--- config.mk ---
export PLATFORM = ihp-sg13g2
export DESIGN_NAME = booth_mult16
export DESIGN_NICKNAME = d
export VERILOG_FILES = /design/src/rtl/booth_mult16.sv
export SDC_FILE = /design/constraint.sdc
export NUM_CORES = 1
export LEC_CHECK = 0
export BUFFER_PORTS_ARGS = -buffer_cell sg13g2_buf_2
export CORE_MARGIN = 20
export CORE_UTILIZATION = 67
export DETAILED_ROUTE_END_ITERATION = 6
export PLACE_DENSITY = 0.95
export SKIP_LAST_GASP = 1
export SLEW_MARGIN = 20
export SYNTH_ARGS = -nofsm -noshare
export SYNTH_HDL_FRONTEND = slang
export SYNTH_SLANG_ARGS = --single-unit
--- constraint.sdc ---
create_clock -name CLK -period 5.6 [get_ports CLK]
set_clock_uncertainty 0.2 [all_clocks]
set_input_delay 0.28 -clock CLK [delete_from_list [all_inputs] [get_ports CLK]]
set_output_delay 0.28 -clock CLK [all_outputs]
set_load 0.01 [all_outputs]
--- src/rtl/booth_mult16.sv ---
// ---------------------------------------------------------------------------
// booth_mult16
//   Byte-serial 16x16 signed multiplier built around a radix-2 Booth
//   sequencer. Four operand bytes (A then B) are collected, the product is
//   formed over 16 Booth steps, then streamed out as four bytes.
//
// Parameters
//   MSB_FIRST  1: operand/product bytes travel most-significant first
//              0: least-significant first
//
// Ports
//   CLK        system clock, rising-edge active
//   reset_n    synchronous active-low reset
//   in_valid   in_byte holds an operand byte
//   in_byte    operand byte stream (A hi, A lo, B hi, B lo when MSB_FIRST=1)
//   in_ready   block accepts in_byte this cycle (LOAD only)
//   out_valid  out_byte holds a product byte (EMIT only)
//   out_byte   product byte stream (P[31:24] .. P[7:0] when MSB_FIRST=1)
//   out_ready  consumer accepts out_byte this cycle
//   busy       high while computing or emitting
//   done_cnt   number of products fully emitted, wraps at 256
// ---------------------------------------------------------------------------
module booth_mult16 #(
  parameter int MSB_FIRST = 1
) (
  input  logic       CLK,
  input  logic       reset_n,
  input  logic       in_valid,
  input  logic [7:0] in_byte,
  output logic       in_ready,
  output logic       out_valid,
  output logic [7:0] out_byte,
  input  logic       out_ready,
  output logic       busy,
  output logic [7:0] done_cnt
);

  localparam logic [1:0] ST_LOAD = 2'd0;
  localparam logic [1:0] ST_CALC = 2'd1;
  localparam logic [1:0] ST_EMIT = 2'd2;

  logic [1:0]         state_q, state_d;
  logic [1:0]         idx_q, idx_d;      // next operand byte slot
  logic [1:0]         optr_q, optr_d;    // next product byte to emit
  logic [3:0]         step_q, step_d;    // Booth step counter
  logic [31:0]        opnd_q, opnd_d;    // {A, B}
  logic signed [16:0] acc_q, acc_d;      // Booth partial accumulator
  logic [15:0]        mq_q, mq_d;        // multiplier / low product half
  logic               qm1_q, qm1_d;      // Booth q(-1) bit
  logic [31:0]        prod_q, prod_d;
  logic [7:0]         done_q, done_d;

  logic signed [16:0] mcand;
  logic signed [16:0] sum;

  // Byte position inside {A,B} (3 = A hi, 0 = B lo) for an input index.
  // LSB-first order is A lo, A hi, B lo, B hi, i.e. positions 2,3,0,1.
  function automatic logic [1:0] in_pos(input logic [1:0] idx);
    if (MSB_FIRST != 0) in_pos = 2'd3 - idx;
    else                in_pos = idx ^ 2'd2;
  endfunction

  // Byte position inside P (3 = P[31:24]) for an output pointer.
  function automatic logic [1:0] out_pos(input logic [1:0] ptr);
    if (MSB_FIRST != 0) out_pos = 2'd3 - ptr;
    else                out_pos = ptr;
  endfunction

  assign in_ready  = (state_q == ST_LOAD);
  assign out_valid = (state_q == ST_EMIT);
  assign busy      = (state_q != ST_LOAD);
  assign done_cnt  = done_q;
  assign out_byte  = (state_q == ST_EMIT) ? prod_q[{out_pos(optr_q), 3'b000} +: 8] : 8'h00;

  // Booth add/subtract of the sign-extended multiplicand A. A 17-bit
  // accumulator cannot overflow: after every shift it stays in 16-bit range.
  always_comb begin
    mcand = $signed({opnd_q[31], opnd_q[31:16]});
    unique case ({mq_q[0], qm1_q})
      2'b01:   sum = acc_q + mcand;
      2'b10:   sum = acc_q - mcand;
      default: sum = acc_q;
    endcase
  end

  always_comb begin
    state_d = state_q;
    idx_d   = idx_q;
    optr_d  = optr_q;
    step_d  = step_q;
    opnd_d  = opnd_q;
    acc_d   = acc_q;
    mq_d    = mq_q;
    qm1_d   = qm1_q;
    prod_d  = prod_q;
    done_d  = done_q;

    unique case (state_q)
      ST_LOAD: begin
        if (in_valid) begin
          opnd_d[{in_pos(idx_q), 3'b000} +: 8] = in_byte;
          idx_d = idx_q + 2'd1;
          if (idx_q == 2'd3) begin
            // Seed the Booth registers on the accepting edge so that all
            // 16 CALC edges are real Booth steps.
            state_d = ST_CALC;
            step_d  = 4'd0;
            acc_d   = '0;
            mq_d    = opnd_d[15:0];
            qm1_d   = 1'b0;
          end
        end
      end

      ST_CALC: begin
        // Arithmetic right shift of {acc, mq, q(-1)} after the add.
        acc_d  = sum >>> 1;
        mq_d   = {sum[0], mq_q[15:1]};
        qm1_d  = mq_q[0];
        step_d = step_q + 4'd1;
        if (step_q == 4'd15) begin
          // Shifted {acc[15:0], mq} equals {sum, mq[15:1]}.
          prod_d  = {sum, mq_q[15:1]};
          state_d = ST_EMIT;
          optr_d  = 2'd0;
        end
      end

      ST_EMIT: begin
        if (out_ready) begin
          optr_d = optr_q + 2'd1;
          if (optr_q == 2'd3) begin
            state_d = ST_LOAD;
            idx_d   = 2'd0;
            done_d  = done_q + 8'd1;
          end
        end
      end

      default: begin
        state_d = ST_LOAD;
        idx_d   = 2'd0;
        optr_d  = 2'd0;
      end
    endcase
  end

  always_ff @(posedge CLK) begin
    if (!reset_n) begin
      state_q <= ST_LOAD;
      idx_q   <= 2'd0;
      optr_q  <= 2'd0;
      step_q  <= 4'd0;
      opnd_q  <= '0;
      acc_q   <= '0;
      mq_q    <= '0;
      qm1_q   <= 1'b0;
      prod_q  <= '0;
      done_q  <= 8'd0;
    end else begin
      state_q <= state_d;
      idx_q   <= idx_d;
      optr_q  <= optr_d;
      step_q  <= step_d;
      opnd_q  <= opnd_d;
      acc_q   <= acc_d;
      mq_q    <= mq_d;
      qm1_q   <= qm1_d;
      prod_q  <= prod_d;
      done_q  <= done_d;
    end
  end

endmodule

Yosys cells after proc, flatten, opt, wreduce, memory -nomap -nowiden:

Index checks and enable logic that the tools add are counted.

* bits in registers: 116
* input bits: 12
* output and inout bits: 19
* logic and storage cells: 72

* $add $sub $neg: 9
* equality and inequality tests: 12
* shift-type cells: 3
* muxes and demuxes: 26
* bitwise logic cells: 2
* reduce and logical (&&, ||, !) cells: 10

Operator list (count)
* 17-bit one-hot mux with 2 select lines: 2
* 17-bit 2-to-1 mux: 2
* 32-bit bitwise mux: 1
* 16-bit 2-to-1 mux: 2
* 16-bit one-hot mux with 2 select lines: 1
* 8-bit by 7-bit variable shift with 32-bit output (first input constant): 1
* 32-bit by 6-bit indexed part select with 8-bit output: 1
* 8-bit by 7-bit indexed part select with 32-bit output: 1
* 2-bit one-hot mux with 3 select lines: 3
* 17-bit by 16-bit adder with 17-bit output: 1
* 17-bit by 16-bit subtractor with 17-bit output: 1
* 2-bit 2-to-1 mux: 8
* 3-bit AND reduction: 3
* 8-bit by 1-bit adder with 8-bit output (second input constant): 1
* 2-bit equality test (second input constant): 4
* 4-bit 2-to-1 mux: 2
* 8-bit 2-to-1 mux: 1
* 4-bit one-hot mux with 2 select lines: 1
* 5-bit negator with 7-bit output: 1
* 2-bit by 1-bit inequality test with 1-bit output (second input constant): 3
* 5-bit AND reduction: 1
* 2-bit by 1-bit adder with 2-bit output (second input constant): 2
* 4-bit by 1-bit adder with 4-bit output (second input constant): 1
* 2-bit by 1-bit equality test with 1-bit output (second input constant): 2
* 10 further kinds: 16

Logic depth before layout (Yosys ltp):

Gate-level depths: netlist of run 1.

* word-level depth: 7
* depth in mapped cells: 18
* mapped depth without buffers: 14

Worst setup path after synthesis of run 1:

No wires, ideal clock.

* kind: flip-flop to flip-flop
* start point: reg opnd_q[17]
* end point: reg acc_q[14]
* library setup time: 0.126 ns
* arrival: 2.318 ns
* setup slack: 2.956 ns
* cell stages (with the launch flop): 19
* path buffers: 4
* period minus slack after synthesis: 2.644 ns
* cell sequence: dfrbpq_1 > buf_16 > or4_1 > buf_4 > o21ai_1 > xnor2_1 > o21ai_1 > a221oi_1 > buf_2 > nor4_1 > or4_1 > a221oi_1 > o21ai_1 > o21ai_1 > buf_4 > xor2_1 > a21oi_1 > o21ai_1 > a21oi_2

* cells in the longest elaborated chain, start to end: 3

RTL lines
* from (decl): RTL line 46 `logic [31:0] opnd_q, opnd_d;`
* from (signal assigned): RTL line 165 `opnd_q <= opnd_d;`
* 17-bit by 16-bit subtractor with 17-bit output / 17-bit by 16-bit adder with 17-bit output (equally long branches): RTL line 81, 80
* 17-bit one-hot mux with 2 select lines *: RTL line 79 `unique case ({mq_q[0], qm1_q})`
* 17-bit one-hot mux with 2 select lines *: RTL line 98 `unique case (state_q)`
* to (signal assigned): RTL line 155 `acc_q <= '0;`
* to (signal assigned): RTL line 166 `acc_q <= acc_d;`
* to (decl): RTL line 47 `logic signed [16:0] acc_q, acc_d;`

Every way passes the cells marked *; elsewhere a longest branch is shown, timed or not.
A chain may end at the register's enable or synchronous reset.

Worst setup path in the final report of run 1:

* start point: reg qm1_q
* end point: reg acc_q[14]

* cells in the longest elaborated chain, start to end: 3

RTL lines
* from (decl): RTL line 49 `logic qm1_q, qm1_d;`
* from (signal assigned): RTL line 168 `qm1_q <= qm1_d;`
* 2-bit equality test / 2-bit by 1-bit equality test with 1-bit output (equally long branches): RTL line 79
* 17-bit one-hot mux with 2 select lines *: RTL line 79
* 17-bit one-hot mux with 2 select lines *: RTL line 98

Marked as above.

==> results by group, run 1 <==
Run status
  – Run status: finished with violations
  – Failing checks: max-fanout violations

Drt
  – Via density per instance: roughly 6.3
  – Post-Route WL: roughly 27 mm
  – DRC errors left: 0
  – Via Count: 6659
  – Initial DRT Pass Iterations: 5
  – ANT nets after route: 0
  – Routed len/inst: 25.4 µm
  – Starting DRT DRC Count: just under 500

STA
  – RSZ-0062 raised after global routing: false
  – Hold violation total from the final report: 0
  – Slew at the pin closest to its max-slew limit: around 0.81 ns
  – Setup TNS: 0 ns
  – Max-fanout violation count: 1
  – Pins Over Slew Limit: 0
  – Final worst setup slack: 2.32 ns
  – Final setup violation count: 0
  – Rel. slew slack: roughly two thirds
  – Min cycle time layout: 3.28 ns
  – Final Cycle Share: 58.6%
  – Fmax: 305 MHz

Global route
  – Initial antenna violation count: 0
  – Vias in the first global route: 6428
  – Pin count of the biggest net entering global routing: 17
  – Global-route wire length before repair: 42.6 mm
  – GRT Overall Usage: 11.6%
  – Grt total ovfl: 0

Job
  – Max cap viols: 0

Place
  – Port bufs: 30
  – Worst slack, placed: roughly 2.4 ns
  – DP HPWL: about 18 mm
  – RD Place Congestion: 0.498

Yosys
  – Synthesis-stage register bit count: 115
  – YS warnings: 1
  – Netlist cell types: 39
  – Mapped cell area: 12800 µm²
  – Most frequent cell after synthesis: nor2_1
  – Sequential area share after synthesis: 44.0%
  – Main synth FF type: dfrbpq_1
  – Post-synth top area share: 44.0%
  – Avg Cell Area, Syn: 15.3 µm²
  – Synth top area cells: dfrbpq_1, nor2_1, a21oi_1
  – Most frequent cells after synthesis: nor2_1, dfrbpq_1, a21oi_1
  – Post-Syn Instances: 838
  – Yosys top cell by area: dfrbpq_1

Layout
  – Fillcell total: about 680
  – Area Overhead vs Synth: 15.1%
  – Final-stage net count: roughly 1100
  – Ratio of cells with drive above 1 in the final layout: under 10%
  – N_diodes: 0

Worst hold path
  – Worst hold path type: flip-flop to flip-flop

CTS
  – Clock Tree Root: buf_4
  – CTS Buf Count: 49
  – Clock insertion delay at the later pin of the skew report: ~0.43 ns
  – Reg clk slew, reported paths: 0.04 ns
  – Setup Buffers After CTS: 0
  – Hold bufs inserted after CTS: 11
  – Cts repair resizes: 0
  – Maximum clock insertion buffer count: 3
  – Number of H-tree levels: 5
  – CTS tree: done
  – Clock sinks: approximately 120

Floorplan
  – Die Y: around 180 µm
  – Std cell rows: 35
  – Die Width: 178 µm
  – Die area: about 32000 µm²
  – Initial core utilization: 70.3%
  – Tapcell Cnt: 0
  – Ports: 31
  – Core area: 18200 µm²

Critical path
  – Crit Path Max Fanout: 8
  – Critical path class: flip-flop to flip-flop
  – CP required: 5.70 ns
  – Critical path endpoint category: flip-flop
  – Crit path launch type: flip-flop
  – Worst EP arrival: 3.38 ns

Power
  – Leak: 313 nW
  – Total power: 0.00204 W
  – Max IR drop VDD: 0.00351 V
  – Power Density: 138 nW/µm²
## cells by family (layout without fill, tap and decap cells)
| logic type | after synthesis | in the layout | synth area share [%] |
|---|---|---|---|
| simple gates | 377 | 377 | 24.9 |
| other cells | 1 | 115 | 0.0567 |
| buf+inv | 96 | 197 | 7.07 |
| xor+xnor | 45 | 45 | 5.10 |
| compound gates | 170 | 170 | 12.8 |
| mux | 34 | 34 | 6.06 |
| flops | 115 | 115 | 44.0 |
## registers in the layout (all words and copies together), names as in the netlist
name	count
qm1_q	1
step_q	4
done_cnt	8
prod_q	32
acc_q	16
opnd_q	32
optr_q	2
idx_q	2
mq_q	16
state_q	2
## worst paths after layout
kind	start	to	slack [ns]	cells after the start
worst max-delay path	qm1_q$_SDFFE_PN0P_	acc_q[14]$_SDFFE_PN0P_	2.32	15
worst min-delay path	opnd_q[5]$_SDFFE_PN0P_	opnd_q[5]$_SDFFE_PN0P_	0.09	2
worst max register to register	qm1_q$_SDFFE_PN0P_	acc_q[14]$_SDFFE_PN0P_	2.32	15
worst min register to register	opnd_q[5]$_SDFFE_PN0P_	opnd_q[5]$_SDFFE_PN0P_	0.09	2
## per-layer routing
metal | wire, µm | GRT usage (%) | up-vias | share of wire [%]
Metal1 | - | - | 3229 | -
Metal2 | 13700 | 31.3 | 3004 | 51
Metal3 | 10900 | 16.7 | 418 | 41
Metal4 | 2200 | 0.158 | 8 | 8.2
Metal5 | 17 | 0 | - | 0.064
## metrics by stage
step	utilization (%)	cells	instance area (µm²)	hold slack, ns
2_1_floorplan	-	952	13600	0.0663
3_3_place_gp	74.8	980	13600	0.0776
3_5_place_dp	74.8	980	13600	0.0834
4_1_cts	80.9	1053	14700	0.0934
5_1_grt	80.9	1053	14700	0.102
6_report	80.9	1053	14700	0.0941
## critical path, stage by stage, from the launching register on
cell and delay [ns]:
dfrbpq_1 0.26, nand2b_2 0.15, buf_1 0.17, o21ai_1 0.09, xnor2_1 0.16, o21ai_1 0.14
a221oi_1 0.35, nor4_1 0.17, or4_1 0.24, a221oi_1 0.21, o21ai_1 0.16, o21ai_1 0.32
xor2_1 0.22, and3_1 0.17, o21ai_1 0.08, a21oi_2 0.07
## area by class of cell
cell class	instances	area, µm²	share of cell area, %
multi-input combinational	626	6260	42.5
sequential	115	5630	38.2
timing repair buffer	105	916	6.21
clock buffer	49	856	5.81
tie	115	835	5.66
inverter	30	174	1.18
clock inverter	13	70.8	0.480
## cell usage in the layout, fill, tap and decap left out, types with 13 or more instances in the layout
cell | synthesis | final
mux2_1 | 26 | 26
nor3_1 | 50 | 50
a22oi_1 | 19 | 19
xnor2_1 | 32 | 32
inv_1 | 26 | 39
nand2_1 | 76 | 76
tiehi | 1 | 115
buf_4 | 10 | 33
buf_1 | 45 | 64
nand2b_1 | 15 | 15
and2_1 | 31 | 31
o21ai_1 | 41 | 41
buf_8 | 6 | 16
dfrbpq_1 | 115 | 115
nand3_1 | 17 | 17
a21oi_1 | 95 | 95
xor2_1 | 13 | 13
nor2_1 | 141 | 141
buf_2 | 3 | 30
## report_power, final
part	switching [W]	internal [W]	total [W]
combinational	0.000120	0.0000771	0.000197
sequential	0.0000103	0.00113	0.00114
clock	0.000273	0.000431	0.000704
(Power assumes the default switching activity.)
==> inputs of run 2 (changes only) <==
- ABC_AREA: unset -> 1
- CORE_UTILIZATION: 67 -> 61
- PLACE_DENSITY: 0.95 -> 0.92
- clock period: 5.6 -> 3.05 ns (I/O delays scaled with it)
==> run 2 against run 1 <==
The run still ends with max-fanout violations unresolved. Sequential share of layout area rose by 2.0 points. Sequential cell count unchanged. Routed wire length shrank 15%. Maximum frequency rose by 27%. Cell count decreased by 1.0%. Die area rose by 0.37%. Via count is 9.3% lower. Power grew to 3.0 times the previous value. Area after synthesis shrank 8.5%. Largest cell class is now flip-flops and latches. Largest power group unchanged.
==> results by group, run 2 <==
Global route
  – GRT Overall Usage: 9.88% (-1.7 points)
  – Pin count of the biggest net entering global routing: 17 (unchanged)
  – Initial antenna violation count: 0 (unchanged)
  – Global-route wire length before repair: 36.4 mm (-15%)
  – Vias in the first global route: 5842 (-9.1%)
  – Grt total ovfl: 0 (unchanged)

CTS
  – CTS tree: done
  – Maximum clock insertion buffer count: 3 (unchanged)
  – Setup Buffers After CTS: 0 (unchanged)
  – Clock sinks: 115 (unchanged)
  – CTS Buf Count: 49 (unchanged)
  – Number of H-tree levels: 5 (unchanged)
  – Reg clk slew, reported paths: 0.04 ns (about the same)
  – Clock insertion delay at the later pin of the skew report: 0.43 ns (about the same)
  – Clock Tree Root: buf_4

Yosys
  – Sequential area share after synthesis: 48.1% (+4.1 points)
  – Most frequent cell after synthesis: a21oi_1
  – Synthesis-stage register bit count: 115 (unchanged)
  – YS warnings: 1 (unchanged)
  – Synth top area cells: dfrbpq_1, a21oi_1, o21ai_1
  – Post-Syn Instances: 807 (-3.7%)
  – Mapped cell area: 11700 µm² (-8.5%)
  – Main synth FF type: dfrbpq_1
  – Most frequent cells after synthesis: a21oi_1, dfrbpq_1, nor2_1, o21ai_1, inv_1
  – Post-synth top area share: 48.1% (+4.1 points)
  – Netlist cell types: 29 (-26%)
  – Avg Cell Area, Syn: 14.5 µm² (-5.0%)
  – Yosys top cell by area: dfrbpq_1

Layout
  – Top flop regs: opnd_q: 32 flops, prod_q: 32 flops
  – Most common cell after layout, fill and taps aside: a21oi_1
  – Final-stage net count: 1043 (-1.0%)
  – Area Overhead vs Synth: 19.7%
  – Design Area, Final: 14000 µm² (-4.9%)
  – Fillcell total: 766 (+13%)
  – Most frequent cells in the layout: a21oi_1, dfrbpq_1, tiehi
  – N_diodes: 0 (unchanged)
  – Ratio of cells with drive above 1 in the final layout: 11.2% (+2.4 points)

Critical path
  – Buf/Inv on CP: 1 (unchanged)
  – FF-to-FF path depth: 25 (+10)
  – Cell mode on critical path: nand2_2
  – Max stage delay on crit path: 0.24 ns (-0.11 ns)
  – R2r setup slk: 0.48 ns (-1.84 ns)
  – Crit path launch type: flip-flop
  – Crit-path slowest cell: dfrbpq_1
  – Worst r2r dst: acc_q[14]$_SDFFE_PN0P_
  – CP required: 3.16 ns (-2.54 ns)
  – Worst EP arrival: 2.68 ns (-0.70 ns)
  – CP Depth: 25 (+10)
  – Critical path class: flip-flop to flip-flop
  – Crit Path Max Fanout: 8 (unchanged)
  – Critical path endpoint category: flip-flop
  – Critical path's top delay family: simple AND/OR/NAND/NOR gates
  – R2r startpoint: qm1_q$_SDFFE_PN0P_

Run status
  – Failing checks: max-fanout violations
  – Run status: finished with violations

Power
  – Reg power frac: 42.2% (-14 points)
  – Power Density: 432 nW/µm² (+210%)
  – Net Sw Frac: 33.0% (+13 points)
  – Leak: 353 nW (+13%)
  – Gate power share: 36.9% (+27 points)
  – Internal power: 0.00406 W (+150%)
  – Clock power frac: 20.9% (-14 points)
  – Max IR drop VDD: 0.00948 V (+170%)
  – Sw Pwr: 0.00200 W (+400%)

Floorplan
  – Initial core utilization: 64.1% (-6.2 points)
  – Die area: 31900 µm² (+0.37%)
  – Die Width: 179 µm (+0.18%)
  – Ports: 31 (unchanged)
  – Die Y: 179 µm (+0.18%)
  – Tapcell Cnt: 0 (unchanged)
  – Core area: 18300 µm² (+0.35%)
  – Std cell rows: 35 (unchanged)

STA
  – Rel. slew slack: 86.9% (+19 points)
  – Max-fanout violation count: 1 (unchanged)
  – Slew at the pin closest to its max-slew limit: 0.328 ns (-0.483 ns)
  – Pins Over Slew Limit: 0 (unchanged)
  – RSZ-0062 raised after global routing: false
  – Setup TNS: 0 ns (unchanged)
  – Final Cycle Share: 84.4% (+26 points)
  – Fmax: 388 MHz (+27%)
  – Final setup violation count: 0 (unchanged)
  – Min cycle time layout: 2.57 ns (-0.705 ns)
  – Hold violation total from the final report: 0 (unchanged)

Worst hold path
  – Hold EP: step_q[3]$_SDFFE_PN0P_
  – Cells on Worst Hold Path: 2 (unchanged)
  – HP Start: step_q[3]$_SDFFE_PN0P_
  – Worst hold path type: flip-flop to flip-flop

Place
  – DP HPWL: 16.6 mm (-9.1%)
  – RD Place Congestion: 0.496 (-0.40%)
  – Port bufs: 30 (unchanged)
  – Cell Area, Placed: 12900 µm² (-5.5%)

Drt
  – DRC errors left: 0 (unchanged)
  – Routed wl Metal4: 1.26 mm (-43%)
  – ANT nets after route: 0 (unchanged)
  – Routed len/inst: 21.7 µm (-14%)
  – Starting DRT DRC Count: 401 (-17%)
  – Via density per instance: 5.79 (-8.4%)
  – Post-Route WL: 22.6 mm (-15%)
  – Initial DRT Pass Iterations: 5 (unchanged)
  – Metal3 WL post-DR: 9.94 mm (-8.5%)
  – Metal2 wire length: 11.4 mm (-16%)
  – Highest routed metal layer: Metal4
  – Via Count: 6038 (-9.3%)

Job
  – Max cap viols: 0 (unchanged)
## run 2: cell types whose count changed after synthesis, moves of 10 or more
cell,delta
a21oi_1,+37
and2_1,-29
a22oi_1,-17
mux2_1,-26
nor3_1,-35
o21ai_1,+49
a221oi_1,+21
xnor2_1,-10
nand2_2,+21
inv_1,+58
nor2_1,-51
## run 2: final cells by class
type,count,area [µm²],share of cell area (%)
Sequential cell,115,5630,40.2
Clock inverter,13,70.8,0.505
Inverter,93,548,3.91
Tie cell,115,835,5.95
Multi-Input combinational cell,552,5150,36.7
Timing Repair Buffer,105,934,6.66
Clock buffer,49,856,6.11
## run 2: kinds of logic after synthesis
logic type	share of synthesized area, %
other	0.0619
AO/OA/AOI/OAI	22.6
flip-flops	48.1
XOR/XNOR	3.35
buffers and inverters	7.91
AND/OR/NAND/NOR	18.0
## run 2: timing repair
item | 4_1_cts | 5_1_grt
hold endpoints to repair | 62 | 0
gates resized for setup | 0 | 0
hold buffers | 13 | 0
## run 2: routing by layer
metal | global-route usage [%] | vias up
Metal1 | - | 3140
Metal2 | 25.5 | 2683
Metal5 | 0 | -
Metal3 | 15.0 | 215
Metal4 | 0.272 | 0
## run 2: worst register-to-register path: stages, from the launching register on
cell	delay, ns
dfrbpq_1	0.24
inv_4	0.04
nand2_2	0.07
nand3_1	0.12
a21oi_1	0.16
a21oi_2	0.07
o21ai_1	0.14
nand2_1	0.09
nand2_2	0.05
nand2_2	0.05
nand2_2	0.05
nand2_2	0.05
nand2_2	0.05
o21ai_1	0.08
nand2b_2	0.13
nand2_2	0.04
nand3_1	0.10
nand2_2	0.05
nand3_1	0.11
nand2_2	0.06
nand3_1	0.11
nand2_2	0.06
nand3_1	0.07
nand3_1	0.07
nand3_1	0.11
a21oi_2	0.08
## run 2: per-stage QoR
step / cells / utilization, % / setup WS, ns / power (W) / hold WS (ns)
final: 1042 / 76.7 / 0.475 / 0.00606 / 0.0952
after global routing: 1042 / 76.7 / 0.233 / 0.00641 / 0.109
after CTS: 1042 / 76.7 / 0.482 / 0.00602 / 0.0821
after detailed placement: 967 / 70.5 / 0.522 / 0.00472 / 0.0868
after global placement: 967 / 70.5 / 0.622 / 0.00463 / 0.0816
after floorplan: 921 / - / 0.795 / 0.00425 / 0.0666
## run 2: worst max path at each step
stage                                  from                     end  slack, ns
floorplan           opnd_q[16]$_SDFFE_PN0P_  acc_q[14]$_SDFFE_PN0P_       0.80
global placement         qm1_q$_SDFFE_PN0P_  acc_q[12]$_SDFFE_PN0P_       0.62
detailed placement       qm1_q$_SDFFE_PN0P_  acc_q[14]$_SDFFE_PN0P_       0.52
CTS                      qm1_q$_SDFFE_PN0P_  acc_q[14]$_SDFFE_PN0P_       0.48
global route             qm1_q$_SDFFE_PN0P_  acc_q[14]$_SDFFE_PN0P_       0.23
finish                   qm1_q$_SDFFE_PN0P_  acc_q[14]$_SDFFE_PN0P_       0.48
## run 2: power by group through the flow
| stage | sequential, W | clock (W) | combinational (W) |
|---|---|---|---|
| after floorplan | 0.00254 | 0 | 0.00171 |
| after global placement | 0.00256 | 0 | 0.00207 |
| after detailed placement | 0.00257 | 0 | 0.00214 |
| after CTS | 0.00255 | 0.00127 | 0.00219 |
| after global routing | 0.00257 | 0.00135 | 0.00248 |
| final | 0.00256 | 0.00127 | 0.00224 |
==> inputs of run 3 (changes only) <==
- ABC_AREA: 1 -> 0
- CORE_UTILIZATION: 61 -> 56
- PLACE_DENSITY: 0.92 -> 0.89
- clock period: 3.05 -> 2.2 ns (I/O delays scaled with it)
==> run 3 against run 2 <==
Clock-buffer cell count did not move. Sequential share of layout area fell by 5.9 points. Clock power rose by 140%. Maximum frequency fell by 13%. The flow finishes with violations (max-fanout violations, negative setup slack).
==> results by group, run 3 (same netlist as run 1, synthesis figures left out) <==
Run status
  – Run status: finished with violations
  – Failing checks: max-fanout violations, negative setup slack

STA
  – Fmax: 337 MHz (-13%)
  – Setup TNS: -9.07 ns (-9.07 ns)
  – Slew at the pin closest to its max-slew limit: 0.480 ns (+0.152 ns)
  – Min cycle time layout: 2.96 ns (+0.390 ns)
  – Hold violation total from the final report: 0 (unchanged)
  – Max-fanout violation count: 1 (unchanged)
  – Final Cycle Share: 135% (+50 points)
  – Rel. slew slack: 80.9% (-6.0 points)
  – Final worst setup slack: -0.764 ns (-1.24 ns)
  – Final setup violation count: 22 (+22)
  – RSZ-0062 raised after global routing: true
  – Pins Over Slew Limit: 0 (unchanged)

Place
  – RD Place Congestion: 0.497 (+0.10%)
  – Cell Area, Placed: 14400 µm² (+11%)
  – DP HPWL: 19.2 mm (+16%)
  – Port bufs: 30 (unchanged)
  – Inst Count DP: 1071 (+11%)

Floorplan
  – Die Y: 191 µm (+7.1%)
  – Std cell rows: 39 (+11%)
  – Core area: 22200 µm² (+21%)
  – Die area: 36600 µm² (+15%)
  – Ports: 31 (unchanged)
  – Die Width: 191 µm (+7.1%)
  – Tapcell Cnt: 0 (unchanged)
  – Initial core utilization: 57.6% (-6.4 points)

Power
  – Max IR drop VDD: 0.00593 V (-37%)
  – Internal power: 0.00535 W (+32%)
  – Sw Pwr: 0.00129 W (-35%)
  – Leak: 493 nW (+40%)
  – Net Sw Frac: 19.5% (-14 points)
  – Clock power frac: 46.1% (+25 points)
  – Reg power frac: 43.8% (+1.6 points)
  – Power Density: 403 nW/µm² (-6.7%)
  – Gate power share: 10.1% (-27 points)

Global route
  – GRT busiest layer: Metal2
  – Metal4 Usage GRT: 0.591% (+0.32 points)
  – Pin count of the biggest net entering global routing: 17 (unchanged)
  – Grt total ovfl: 0 (unchanged)
  – Metal3 Resource Use GR: 15.1% (+0.087 points)
  – Metal2 Usage GRT: 28.2% (+2.7 points)
  – Global-route wire length before repair: 44.7 mm (+23%)
  – Initial antenna violation count: 0 (unchanged)
  – GRT Overall Usage: 10.6% (+0.68 points)
  – Vias in the first global route: 6755 (+16%)

Critical path
  – Critical path class: flip-flop to flip-flop
  – Crit Path Max Fanout: 5 (-3)
  – Crit-path slowest cell: nor4_2
  – Critical path's top delay family: compound AO/OA/AOI/OAI gates
  – CP required: 2.24 ns (-0.92 ns)
  – Worst EP arrival: 3.01 ns (+0.33 ns)
  – Crit path launch type: flip-flop
  – Max stage delay on crit path: 0.25 ns (about the same)
  – Buf/Inv on CP: 4 (+3)
  – Cell mode on critical path: o21ai_1
  – Critical path endpoint category: flip-flop
  – Ordered list of cells on the worst path: buf_2 > nor4_2 > nand3_1 > a21oi_2 > nor3_2 > o21ai_1 > buf_2 > buf_1 > a22oi_1 > and3_1 > a221oi_1 > o21ai_1 > o21ai_1 > buf_1 > a21oi_1 > mux2_1 > nand4_1 > nand3b_1

Drt
  – Routed len/inst: 25.7 µm (+18%)
  – ANT nets after route: 0 (unchanged)
  – Via Count: 7291 (+21%)
  – Post-Route WL: 30.0 mm (+32%)
  – DRC errors left: 0 (unchanged)
  – Initial DRT Pass Iterations: 4 (-1)
  – Via density per instance: 6.26 (+8.1%)
  – Starting DRT DRC Count: 609 (+52%)

Layout
  – Design Area, Final: 16500 µm² (+17%)
  – Area Overhead vs Synth: 28.5%
  – Top flop regs: opnd_q: 32 flops, prod_q: 32 flops
  – N_diodes: 0 (unchanged)
  – Most common cell after layout, fill and taps aside: buf_1
  – Final-stage net count: 1165 (+12%)
  – Ratio of cells with drive above 1 in the final layout: 11.7% (+0.46 points)
  – Most frequent cells in the layout: buf_1, nor2_1, tiehi
  – Non-Filler Instances: 1164 (+12%)

Job
  – Max cap viols: 0 (unchanged)

CTS
  – Clock sinks: 115 (unchanged)
  – Clock insertion delay at the later pin of the skew report: 0.37 ns (-0.06 ns)
  – Number of H-tree levels: 5 (unchanged)
  – CTS Buf Count: 49 (unchanged)
  – Reg clk slew, reported paths: 0.02 ns (-0.02 ns)
  – CTS tree: done
  – Maximum clock insertion buffer count: 3 (unchanged)
  – Clock Tree Root: buf_8

Worst hold path
  – Worst hold path type: flip-flop to flip-flop
==> run 3: cell count changes in the layout (fill, tap and decap cells not counted), moves of 17 or more <==
cell and change:
buf_1 +96, mux2_1 +26, o21ai_1 -49, buf_4 -30, a21oi_1 -43, a22oi_1 +17
nor2_1 +48, a221oi_1 -21, buf_8 +20, and2_1 +29, nand2_2 -21, inv_1 -58
nor3_1 +27
==> run 3: area by class of cell <==
type | instances | area, µm²
clock buffer | 49 | 1500
clock inverter | 13 | 70.8
fill | 877 | 5760
inverter | 30 | 174
multi-input combinational | 626 | 6420
sequential | 115 | 5640
tie | 115 | 835
timing repair buffer | 216 | 1820
==> run 3: metal layers <==
metal | part of all wire (%) | routed length (µm) | vias up
Metal3 | 40 | 12000 | 458
Metal4 | 9.6 | 2870 | 10
Metal2 | 50 | 15000 | 3361
Metal5 | 0.27 | 80 | -
Metal1 | - | - | 3462
==> run 3: worst reg2reg max path, stage delays in order, from the launching register on <==
cell and delay, ns:
dfrbpq_1 0.17, buf_2 0.10, nor4_2 0.25, nand3_1 0.15, a21oi_2 0.14, nor3_2 0.08
o21ai_1 0.10, buf_2 0.14, buf_1 0.09, a22oi_1 0.08, and3_1 0.13, a221oi_1 0.24
o21ai_1 0.17, o21ai_1 0.19, buf_1 0.11, a21oi_1 0.08, mux2_1 0.19, nand4_1 0.15
nand3b_1 0.08
==> run 3: through the flow <==
| step | total power [W] | hold slack [ns] | worst slack (ns) | util, % |
|---|---|---|---|---|
| finish | 0.00664 | 0.0924 | -0.764 | 74.1 |
| global route | 0.00680 | 0.107 | -0.859 | 74.1 |
| floorplan | 0.00331 | 0.0158 | -0.420 | - |
| CTS | 0.00656 | 0.0920 | -0.459 | 73.5 |
| detailed placement | 0.00347 | 0.0853 | -0.475 | 64.6 |
| global placement | 0.00345 | 0.0773 | -0.387 | 64.6 |
==> run 3: final timing paths <==
kind	startpoint	to	slack (ns)	cells after the start
worst min register to register	opnd_q[10]$_SDFFE_PN0P_	opnd_q[10]$_SDFFE_PN0P_	0.09	2
worst max register to register	opnd_q[18]$_SDFFE_PN0P_	acc_q[15]$_SDFFE_PN0P_	-0.76	18
worst min-delay path	opnd_q[10]$_SDFFE_PN0P_	opnd_q[10]$_SDFFE_PN0P_	0.09	2
worst max-delay path	opnd_q[18]$_SDFFE_PN0P_	acc_q[15]$_SDFFE_PN0P_	-0.76	18
==> run 3: repair_timing <==
| item | CTS | global route |
|---|---|---|
| pin swaps | 27 | 46 |
| cloned | 0 | 0 |
| endpoints found under the hold margin | 67 | 0 |
| endpoints found under the setup margin | 20 | 23 |
| resized for setup | 14 | 21 |
| hold buffers | 12 | 0 |
| setup buffers | 18 | 14 |
==> run 3: power by group through the flow <==
stage	logic [W]	clock network, W	registers, W
after floorplan	0.000394	0	0.00292
after global placement	0.000530	0	0.00292
after detailed placement	0.000549	0	0.00292
after CTS	0.000605	0.00305	0.00290
after global routing	0.000724	0.00317	0.00291
final	0.000671	0.00306	0.00290
